==> config.mk <==
export PLATFORM = asap7
export DESIGN_NAME = rf_wb_arbiter_flat
export DESIGN_NICKNAME = d
export VERILOG_FILES = /design/src/rtl/rf_wb_arbiter_if.sv /design/src/rtl/rf_wb_arbiter.sv /design/src/flat_wrapper.sv
export SDC_FILE = /design/constraint.sdc
export NUM_CORES = 1
export LEC_CHECK = 0
export BUFFER_PORTS_ARGS = -buffer_cell BUFx2_ASAP7_75t_R
export CORE_ASPECT_RATIO = 0.8
export CORE_MARGIN = 1.2
export CORE_UTILIZATION = 40
export CORNER = TC
export CTS_CLUSTER_SIZE = 28
export DETAILED_ROUTE_END_ITERATION = 7
export GPL_ROUTABILITY_DRIVEN = 0
export HOLD_SLACK_MARGIN = 3.0
export PLACE_DENSITY = 0.69
export SLEW_MARGIN = 15
export SYNTH_ARGS = -nofsm -noshare
export SYNTH_HDL_FRONTEND = slang
export SYNTH_SLANG_ARGS = --single-unit
==> constraint.sdc <==
# times in ps, capacitances in fF
create_clock -name clk -period 388 [get_ports clk]
set_clock_uncertainty 5 [all_clocks]
set_input_delay 77.6 -clock clk [delete_from_list [all_inputs] [get_ports clk]]
set_output_delay 77.6 -clock clk [all_outputs]
set_load 2 [all_outputs]
==> src/rtl/rf_wb_arbiter_if.sv <==
// rf_wb_arbiter_if: writeback request, issue and register-file write bundle
interface rf_wb_arbiter_if #(
    parameter int XLEN = 32,
    parameter int NREG = 32
);
    logic            req0_valid;
    logic [4:0]      req0_rd;
    logic [XLEN-1:0] req0_data;
    logic            req0_ready;
    logic            req1_valid;
    logic [4:0]      req1_rd;
    logic [XLEN-1:0] req1_data;
    logic            req1_ready;
    logic            iss_valid;
    logic [4:0]      iss_rd;
    logic            flush;
    logic            writeEnable;
    logic [4:0]      write_reg;
    logic [XLEN-1:0] write_data;
    logic [NREG-1:0] busy_mask;

    modport master (
        output req0_valid, req0_rd, req0_data, req1_valid, req1_rd, req1_data,
        output iss_valid, iss_rd, flush,
        input  req0_ready, req1_ready, writeEnable, write_reg, write_data, busy_mask
    );

    modport slave (
        input  req0_valid, req0_rd, req0_data, req1_valid, req1_rd, req1_data,
        input  iss_valid, iss_rd, flush,
        output req0_ready, req1_ready, writeEnable, write_reg, write_data, busy_mask
    );
endinterface

==> src/rtl/rf_wb_arbiter.sv <==
// rf_wb_arbiter: round-robin register-file write-port arbiter with busy scoreboard
module rf_wb_arbiter #(
    parameter int XLEN = 32,
    parameter int NREG = 32
) (
    input logic clk,
    input logic rst,
    rf_wb_arbiter_if.slave bus
);
    typedef enum logic {PRI0 = 1'b0, PRI1 = 1'b1} pri_t;

    pri_t            pri, pri_next;
    logic            grant0, grant1, ready0, ready1, xfer;
    logic [4:0]      sel_rd;
    logic [XLEN-1:0] sel_data;
    logic [NREG-1:0] busy, busy_next;
    logic            we;
    logic [4:0]      wreg;
    logic [XLEN-1:0] wdata;

    // Grant the lone requester, or the one named by priority; flush and reset block the handshake
    always_comb begin
        grant0   = bus.req0_valid & (~bus.req1_valid | (pri == PRI0));
        grant1   = bus.req1_valid & (~bus.req0_valid | (pri == PRI1));
        ready0   = grant0 & ~bus.flush & ~rst;
        ready1   = grant1 & ~bus.flush & ~rst;
        xfer     = ready0 | ready1;
        sel_rd   = ready0 ? bus.req0_rd : bus.req1_rd;
        sel_data = ready0 ? bus.req0_data : bus.req1_data;
        pri_next = ready0 ? PRI1 : (ready1 ? PRI0 : pri);
    end

    // Scoreboard: writes clear, issues set (set wins), flush clears all, x0 never busy
    always_comb begin
        busy_next = busy;
        if (xfer && sel_rd != 5'd0) busy_next[sel_rd] = 1'b0;
        if (bus.iss_valid && bus.iss_rd != 5'd0) busy_next[bus.iss_rd] = 1'b1;
        if (bus.flush) busy_next = '0;
        busy_next[0] = 1'b0;
    end

    // Priority state register
    always_ff @(posedge clk or posedge rst) begin
        if (rst) pri <= PRI0;
        else     pri <= pri_next;
    end

    // Registered write port and busy mask; x0 transfers load the port but do not strobe
    always_ff @(posedge clk or posedge rst) begin
        if (rst) begin
            we    <= 1'b0;
            wreg  <= '0;
            wdata <= '0;
            busy  <= '0;
        end else begin
            we   <= xfer & (sel_rd != 5'd0);
            busy <= busy_next;
            if (xfer) begin
                wreg  <= sel_rd;
                wdata <= sel_data;
            end
        end
    end

    assign bus.req0_ready  = ready0;
    assign bus.req1_ready  = ready1;
    assign bus.writeEnable = we;
    assign bus.write_reg   = wreg;
    assign bus.write_data  = wdata;
    assign bus.busy_mask   = busy;
endmodule

==> src/flat_wrapper.sv <==
// flat-port wrapper written by rule: the top's interface ports become plain ports
module rf_wb_arbiter_flat 
#(
    parameter int XLEN = 32,
    parameter int NREG = 32
)
  (clk, rst, bus_req0_valid, bus_req0_rd, bus_req0_data, bus_req1_valid, bus_req1_rd, bus_req1_data, bus_iss_valid, bus_iss_rd, bus_flush, bus_req0_ready, bus_req1_ready, bus_writeEnable, bus_write_reg, bus_write_data, bus_busy_mask);
  rf_wb_arbiter_if #(.XLEN(XLEN), .NREG(NREG)) bus_i ();
  input logic clk;
  input logic rst;
  input wire logic [$bits(bus_i.req0_valid)-1:0] bus_req0_valid;
  input wire logic [$bits(bus_i.req0_rd)-1:0] bus_req0_rd;
  input wire logic [$bits(bus_i.req0_data)-1:0] bus_req0_data;
  input wire logic [$bits(bus_i.req1_valid)-1:0] bus_req1_valid;
  input wire logic [$bits(bus_i.req1_rd)-1:0] bus_req1_rd;
  input wire logic [$bits(bus_i.req1_data)-1:0] bus_req1_data;
  input wire logic [$bits(bus_i.iss_valid)-1:0] bus_iss_valid;
  input wire logic [$bits(bus_i.iss_rd)-1:0] bus_iss_rd;
  input wire logic [$bits(bus_i.flush)-1:0] bus_flush;
  output wire logic [$bits(bus_i.req0_ready)-1:0] bus_req0_ready;
  output wire logic [$bits(bus_i.req1_ready)-1:0] bus_req1_ready;
  output wire logic [$bits(bus_i.writeEnable)-1:0] bus_writeEnable;
  output wire logic [$bits(bus_i.write_reg)-1:0] bus_write_reg;
  output wire logic [$bits(bus_i.write_data)-1:0] bus_write_data;
  output wire logic [$bits(bus_i.busy_mask)-1:0] bus_busy_mask;
  assign bus_i.req0_valid = bus_req0_valid;
  assign bus_i.req0_rd = bus_req0_rd;
  assign bus_i.req0_data = bus_req0_data;
  assign bus_i.req1_valid = bus_req1_valid;
  assign bus_i.req1_rd = bus_req1_rd;
  assign bus_i.req1_data = bus_req1_data;
  assign bus_i.iss_valid = bus_iss_valid;
  assign bus_i.iss_rd = bus_iss_rd;
  assign bus_i.flush = bus_flush;
  assign bus_req0_ready = bus_i.req0_ready;
  assign bus_req1_ready = bus_i.req1_ready;
  assign bus_writeEnable = bus_i.writeEnable;
  assign bus_write_reg = bus_i.write_reg;
  assign bus_write_data = bus_i.write_data;
  assign bus_busy_mask = bus_i.busy_mask;
  rf_wb_arbiter #(.XLEN(XLEN), .NREG(NREG)) u_core (.clk(clk), .rst(rst), .bus(bus_i));
endmodule
==> summary.md, run 1 <==
| Metric | Value |
|---|---|
| Synth warn | 1 |
| VDD IR max | 2391 µV |
| FP Rows | 39 |
| Pin count of the biggest net entering global routing | 47 |
| Clk slew on worst S/H paths | 21 ps |
| Area grow syn2layout | 30.02% |
| Initial Util | 41.23% |
| Syn Area/Cell | 0.1330 µm² |
| Bufs on Longest Clock Path | 2 |
| DR vias/cell | 6.793 |
| Post-Route WL | 1494 µm |
| CTS Sinks | 70 |
| Num CTS Buffers | 9 |
| I/O Pins | 157 |
| WL M3 | 663 µm |
| RSZ-0062 raised after global routing | no |
| Final setup viols | 0 |
| Resized Gates After CTS | 0 |
| Critical path peak fanout | 46 |
| H-tree lvl count | 3 |
| CTS tree | built |
| Status | complete, no violations |
| Startpoint class of the critical path | flip-flop |
| Remaining antenna violation count after routing | 0 |
| DRC viols | 0 |
| CORE AREA | 141.6 µm² |
| Top Layer Used | M6 |
| Diode count | 0 |
| Post-cts hold buffer count | 0 |
| Seq/Total Area, Yosys | 45.45% |
| Vias in the first global route | 4822 |
| Multi-input logic area | 26.01 µm² |
| Max reg flops | 32 |
| Worst r2r src | u_core.pri |
| Share of cells above drive strength 1 | 43.76% |
| Synth unique cells | 24 |
| Post-Route Utilization | 53.61% |
| Synth area leaders | DFFASRHQNx1, AND2x2, AO22x1 |
| GRT Resource Usage Total | 8.754% |
| Top_reg_cell synth | DFFASRHQNx1 |
| Fmax achieved | 2.845 GHz |
| Iter 0 DRT Violations | 212 |
| Worst-skew pair later-pin latency | 62 ps |
| Post-synth top area share | 45.45% |
| Fin nets | 745 |
| R2R setup slack | 80 ps |
| Worst reg2reg path endpoint | u_core.bus.busy_mask[31] |
| Max Cap Viol | 0 |
| Post-Syn Instances | 439 |
| Fin crit share | 90.58% |
| Depth of the worst register-to-register path | 6 |
| LEAKAGE | 54.89 nW |
| Die Width | 15.91 µm |
| M4 WL | 203 µm |
| TNS Setup | 0 ps |
| Post-synth top area cell | DFFASRHQNx1 |
| Total power draw | 0.4924 mW |
| Hold WC Path Type | in -> async |
| Pwr dens | 6488 nW/µm² |
| Crit path required time | 305 ps |
| Critical path capture point type | primary output |
| Hold Fails Final Rpt | 0 |
| Hpwl dp | 1195 µm |
| First-pass GRT wire length | 2347 µm |
| DRT M2 WL | 526 µm |
| Pins over their slew limit | 0 |
| Yosys reg bits | 70 |
| Total grt overflow | 0 |
| Vias | 5047 |
| Rel. slew slack | 62.02% |
| TritonRoute pass-1 iters | 4 |
| Die area | 210.0 µm² |
| Setup Buffers After CTS | 0 |
| FILL cells | 774 |
| Port bufs | 155 |
| Worst-margin pin slew | 121.5 ps |
| CTS root buf | BUFx4 |
| Synth cell count leaders | INVx1, DFFASRHQNx1, AND2x2, OR3x1, OA21x2 |
| Mapped Area | 58.38 µm² |
| Tmin final | 351.5 ps |
| Wire per inst | 2.011 µm |
| Most frequent cell after synthesis | INVx1 |
| Data arrival, critical path | 269 ps |
| DIE HEIGHT | 13.21 µm |
| Register area | 26.54 µm² |
| Ys async rst share | 100.0% |
| WS Path Type | reg -> out |
## critical path, cell delays in order, from the launching register on
cell and delay, ps:
DFFASRHQNx1 65, INVx1 21, AO211x2 42, INVx5 29, BUFx2 37
## per-layer routing
metal / track usage (%) / vias to the layer above
M1: - / 1881
M2: 20.18 / 2642
M3: 15.78 / 410
M4: 3.212 / 112
M5: 4.218 / 2
M6: 0 / 0
M7: 0 / -
## cell type report
type	count	share of cell area, %
inverter	90	5.282
multi-input combinational	256	34.27
sequential	70	34.96
tap	78	2.997
tie	71	4.091
timing repair buffer	162	15.85
clock buffer	15	2.439
clock inverter	1	0.1153
## worst max path at each step
stage / from / to / slack [ps] / depth (start not counted)
2_1_floorplan: bus_flush / u_core.bus.write_reg[0] / 96 / 7
3_5_place_dp: rst / u_core.bus.busy_mask[29] / 51 / 7
4_1_cts: u_core.pri / bus_req0_ready / 38 / 4
6_report: u_core.pri / bus_req0_ready / 37 / 4
3_3_place_gp: rst / u_core.bus.busy_mask[29] / 54 / 7
5_1_grt: u_core.pri / bus_req0_ready / 24 / 4
## report_power, final
part,leakage (nW),internal [mW],switching [mW]
sequential,11.7,0.185,0.00755
clock,2.47,0.0885,0.0718
combinational,40.7,0.0667,0.0731
total,54.9,0.340,0.152
## placed cells by master, fill, tap and decap left out
cell,netlist,final
AO32x1,28,28
OR3x1,40,40
AO211x2,1,1
OR2x2,1,1
BUFx2,18,157
INVx2,0,1
OA211x2,6,6
AO33x2,3,3
BUFx4,0,9
OA21x2,33,33
INVx5,1,1
TIELOx1,1,1
INVx1,89,88
DFFASRHQNx1,70,70
AND2x2,67,67
NOR2x1,2,2
AND4x1,1,1
BUFx8,0,1
BUFx10,0,3
AO21x1,2,2
AND3x1,11,11
INVx4,0,1
NAND2x1,6,6
AO22x1,32,32
TIEHIx1,1,70
BUFx6f,0,2
BUFx3,2,5
OR4x1,18,18
AOI21x1,5,5
## stage by stage
stage	cell area, µm²	hold WS, ps	worst slack (ps)	cells
3_3_place_gp	73.96	53.27	54.24	727
2_1_floorplan	61.40	51.03	95.63	508
5_1_grt	75.90	34.98	24.39	743
4_1_cts	75.90	33.92	38.26	743
6_report	75.90	33.06	36.55	743
3_5_place_dp	73.96	53.21	50.99	727
## cell families after synthesis
family	after synthesis	share of synthesized area, %
other	2	0.1499
DFF	70	45.45
AOI/OAI and AO/OA	110	22.20
buffers and inverters	111	9.840
and+or+nand+nor	146	22.35
(Power assumes the default switching activity.)
==> run 2, diff against run 1 <==
- clock period: 388 -> 360 ps (I/O delays scaled with it)
==> summary.md, run 2 (same netlist as run 1, synthesis figures left out) <==
| Metric | Value |
|---|---|
| Die Width | 15.91 µm |
| Startpoint class of the critical path | flip-flop |
| Post-cts hold buffer count | 0 |
| Fin crit share | 90.78% |
| Area after DPL | 74.05 µm² |
| I/O Pins | 157 |
| Tmin final | 326.8 ps |
| FILL cells | 787 |
| Wire per inst | 2.070 µm |
| Port bufs | 155 |
| Iter 0 DRT Violations | 159 |
| Hold WC Path Type | in -> async |
| Diode count | 0 |
| Pwr dens | 6801 nW/µm² |
| Max Cap Viol | 0 |
| Setup Buffers After CTS | 0 |
| Multi-input logic area | 26.01 µm² |
| VDD IR max | 2285 µV |
| Clk slew on worst S/H paths | 24 ps |
| Fmax achieved | 3.060 GHz |
| Worst-margin pin slew | 119.2 ps |
| DR vias/cell | 6.832 |
| Bufs on Longest Clock Path | 2 |
| Data arrival, critical path | 250 ps |
| TritonRoute pass-1 iters | 4 |
| Hold WS | 28.50 ps |
| Total grt overflow | 0 |
| WS Path Type | reg -> out |
| Critical path peak fanout | 23 |
| RSZ-0062 raised after global routing | no |
| Total power draw | 0.5151 mW |
| Register area | 26.54 µm² |
| Critical Path Source | u_core.pri |
| CORE AREA | 141.6 µm² |
| CTS Sinks | 70 |
| Num CTS Buffers | 9 |
| Hold Fails Final Rpt | 0 |
| TNS Setup | 0 ps |
| Crit path required time | 283 ps |
| Final Cell Area | 75.74 µm² |
| Initial Util | 41.23% |
| DIE HEIGHT | 13.21 µm |
| Vias | 5083 |
| First-pass GRT wire length | 2409 µm |
| Fin nets | 746 |
| Rel. slew slack | 62.77% |
| Pins over their slew limit | 0 |
| Pin count of the biggest net entering global routing | 48 |
| Worst-skew pair later-pin latency | 63 ps |
| Die area | 210.0 µm² |
| LEAKAGE | 54.65 nW |
| Share of cells above drive strength 1 | 43.84% |
| Post-Route WL | 1540 µm |
| Commonest non-fill, non-tap cell in the layout | BUFx2 |
| Status | complete, no violations |
| Most frequent cells in the layout | BUFx2, INVx1, DFFASRHQNx1, TIEHIx1, AND2x2 |
| Hpwl dp | 1224 µm |
| H-tree lvl count | 3 |
| Vias in the first global route | 4918 |
| CTS root buf | BUFx4 |
| Worst r2r src | u_core.pri |
| FP Rows | 39 |
| Setup WS post-layout | 33.18 ps |
| Max reg flops | 32 |
| GRT Resource Usage Total | 8.980% |
| Resized Gates After CTS | 0 |
| Worst slack, placed | 36.32 ps |
| CTS tree | built |
| Remaining antenna violation count after routing | 0 |
| Final setup viols | 0 |
| Area grow syn2layout | 29.75% |
| Critical path capture point type | primary output |
| DRC viols | 0 |
-- run 2: cell types whose count changed in the layout (fill, tap and decap cells not counted), sizes merged --
cell	delta
BUF	-3
INV	+4
-- run 2: final cells by class --
cell class,count,share of cell area (%)
multi-input cells,256,34.34
repair buffers,163,16.00
clock inverters,5,0.4812
well taps,78,3.003
inverters,90,5.294
clock buffers,11,1.752
tie cells,71,4.100
flip-flops and latches,70,35.03
-- run 2: path summary, 6_finish.rpt --
kind	slack, ps	cells after the start	endpoint
max in group asynchronous	219	3	u_core.bus.busy_mask[21]
worst max-delay path	33	4	bus_req0_ready
min in group clk	37	2	u_core.bus.busy_mask[31]
worst min-delay path	28	2	u_core.bus.busy_mask[2]
worst max register to register	64	6	u_core.bus.busy_mask[30]
worst min register to register	52	1	u_core.bus.write_reg[1]
-- run 2: per-stage QoR --
stage	instances	util, %
2_1_floorplan	508	-
3_3_place_gp	728	52.30
3_5_place_dp	728	52.30
4_1_cts	744	53.50
5_1_grt	744	53.50
6_report	744	53.50
-- run 2: layer usage --
metal,up-vias,wire length (µm),global-route usage [%]
M2,2692,565,19.79
M1,1883,-,-
M3,394,702,16.93
M4,114,173,3.516
M5,0,98,4.102
M6,0,0,0
M7,-,0,0
-- run 2: worst max-delay path, stage by stage (launching register included) --
cell and delay (ps):
DFFASRHQNx1 65, INVx1 22, AO211x2 43, INVx5 20, BUFx2 31
-- run 2: report_power, final --
group,leakage (nW),switching (mW),internal [mW]
clock,2.07,0.0833,0.0735
combinational,40.9,0.0789,0.0720
sequential,11.7,0.00840,0.199
total,54.7,0.171,0.345
==> run 3, diff against run 2 <==
- CORE_MARGIN: 1.2 -> default
==> summary.md, run 3 (same netlist as run 1, synthesis figures left out) <==
| Metric | Value |
|---|---|
| Status | complete, no violations |
| DRC viols | 0 |
| TNS Setup | 0 ps |
| LEAKAGE | 54.61 nW |
| Data arrival, critical path | 261 ps |
| Reg power frac | 40.0% |
| DIE HEIGHT | 12.81 µm |
| Internal power | 0.3576 mW |
| Slowest cell on crit path | DFFASRHQNx1 |
| Worst-skew pair later-pin latency | 62 ps |
| Bufs on Longest Clock Path | 2 |
| Max reg flops | 32 |
| Final Cell Area | 75.66 µm² |
| RSZ-0062 raised after global routing | no |
| FP Rows | 39 |
| Clk slew on worst S/H paths | 20 ps |
| DR vias/cell | 6.772 |
| Crit-path leading delay family | buffers and inverters |
| Most frequent cells in the layout | BUFx2, INVx1, DFFASRHQNx1, TIEHIx1, AND2x2 |
| Critical path capture point type | primary output |
| Switching share of total power | 31.11% |
| Die area | 198.6 µm² |
| Fmax achieved | 2.959 GHz |
| Fin crit share | 93.88% |
| Initial Util | 41.23% |
| Final cell count without fillers | 740 |
| Rel. slew slack | 62.36% |
| CTS tree | built |
| WS Path Type | reg -> out |
| Setup WS post-layout | 22.02 ps |
| Die Width | 15.51 µm |
| Wire per inst | 2.016 µm |
| Remaining antenna violation count after routing | 0 |
| Worst-margin pin slew | 120.5 ps |
| First-pass GRT wire length | 2332 µm |
| GRT Resource Usage Total | 9.244% |
| Max stage delay on crit path | 68 ps |
| Commonest non-fill, non-tap cell in the layout | BUFx2 |
| Tmin final | 338.0 ps |
| Dpl cells | 728 |
| Startpoint class of the critical path | flip-flop |
| CTS root buf | BUFx4 |
| I/O Pins | 157 |
| Crit path required time | 283 ps |
| Grt peak-use layer | M2 |
| Critical path peak fanout | 46 |
| Hold Fails Final Rpt | 0 |
| Setup Buffers After CTS | 0 |
| Switching pwr | 0.1615 mW |
| H-tree lvl count | 3 |
| Post-Route WL | 1492 µm |
| Pwr dens | 6862 nW/µm² |
| Area after DPL | 74.11 µm² |
| TritonRoute pass-1 iters | 4 |
| Worst slack, placed | 31.86 ps |
| CTS Sinks | 70 |
| Pins over their slew limit | 0 |
| CP Cell Sequence | INVx2 -> AO211x2 -> INVx5 -> BUFx2 |
| Final setup viols | 0 |
| Port bufs | 155 |
| Share of cells above drive strength 1 | 43.66% |
| Comb pwr share | 29.0% |
| Register area | 26.54 µm² |
| Pin count of the biggest net entering global routing | 46 |
| Buf+Inv Stages, Crit Path | 3 |
| GR Util M4 | 4.226% |
| Clock power share | 31.0% |
| Num CTS Buffers | 9 |
| Post-cts hold buffer count | 0 |
| Hold WC Path Type | in -> async |
| Vias in the first global route | 4768 |
| Fin nets | 745 |
| Hpwl dp | 1158 µm |
| VDD IR max | 1957 µV |
| Area grow syn2layout | 29.60% |
| Vias | 5011 |
| CORE AREA | 141.6 µm² |
| GRT M2 Usage | 20.88% |
| M3 Track Usage GR | 17.16% |
| Max Cap Viol | 0 |
| Total grt overflow | 0 |
| Multi-input logic area | 26.01 µm² |
| Iter 0 DRT Violations | 162 |
| Resized Gates After CTS | 0 |
| FILL cells | 805 |
| Diode count | 0 |
## run 3: cell count changes in the layout (fill, tap and decap cells not counted)
| cell | delta |
|---|---|
| BUFx3 | -1 |
| INVx3 | -5 |
| INVx2 | +1 |
| BUFx8 | +2 |
| INVx1 | -1 |
## run 3: worst paths after layout
path / endpoint / depth (start not counted) / startpoint / slack [ps]
setup / recovery: bus_req0_ready / 4 / u_core.pri / 22
hold / removal: u_core.bus.write_data[12] / 2 / rst / 30
setup reg to reg: u_core.bus.busy_mask[31] / 6 / u_core.pri / 51
hold reg to reg: u_core.bus.write_reg[1] / 1 / u_core.bus.write_reg[1] / 52
max in group asynchronous: u_core.bus.busy_mask[30] / 3 / rst / 218
min in group clk: u_core.bus.busy_mask[29] / 2 / bus_iss_rd[0] / 39
## run 3: power by group through the flow
stage	logic (mW)	registers, mW	clock network [mW]
final	0.151	0.208	0.161
after floorplan	0.0976	0.212	0
after global placement	0.150	0.212	0
after global routing	0.159	0.209	0.173
after CTS	0.152	0.208	0.164
after detailed placement	0.151	0.213	0
## run 3: stage by stage
| stage | total power [mW] | utilization (%) | hold WS [ps] |
|---|---|---|---|
| 2_1_floorplan | 0.3093 | - | 51.03 |
| 3_3_place_gp | 0.3623 | 52.34 | 53.08 |
| 3_5_place_dp | 0.3638 | 52.34 | 53.42 |
| 4_1_cts | 0.5240 | 53.53 | 29.08 |
| 5_1_grt | 0.5401 | 53.43 | 28.15 |
| 6_report | 0.5192 | 53.43 | 30.26 |
## run 3: final cells by class
cell class	count	area share, %
inverter	90	5.319
clock buffer	13	2.216
tap	78	3.006
sequential	70	35.07
timing repair buffer	162	15.90
multi-input combinational	256	34.38
tie	71	4.105
## run 3: layer usage
metal	routed length [µm]	vias to the layer above
M1	-	1878
M5	84	0
M6	0	0
M7	0	-
M2	563	2614
M3	674	395
M4	170	124
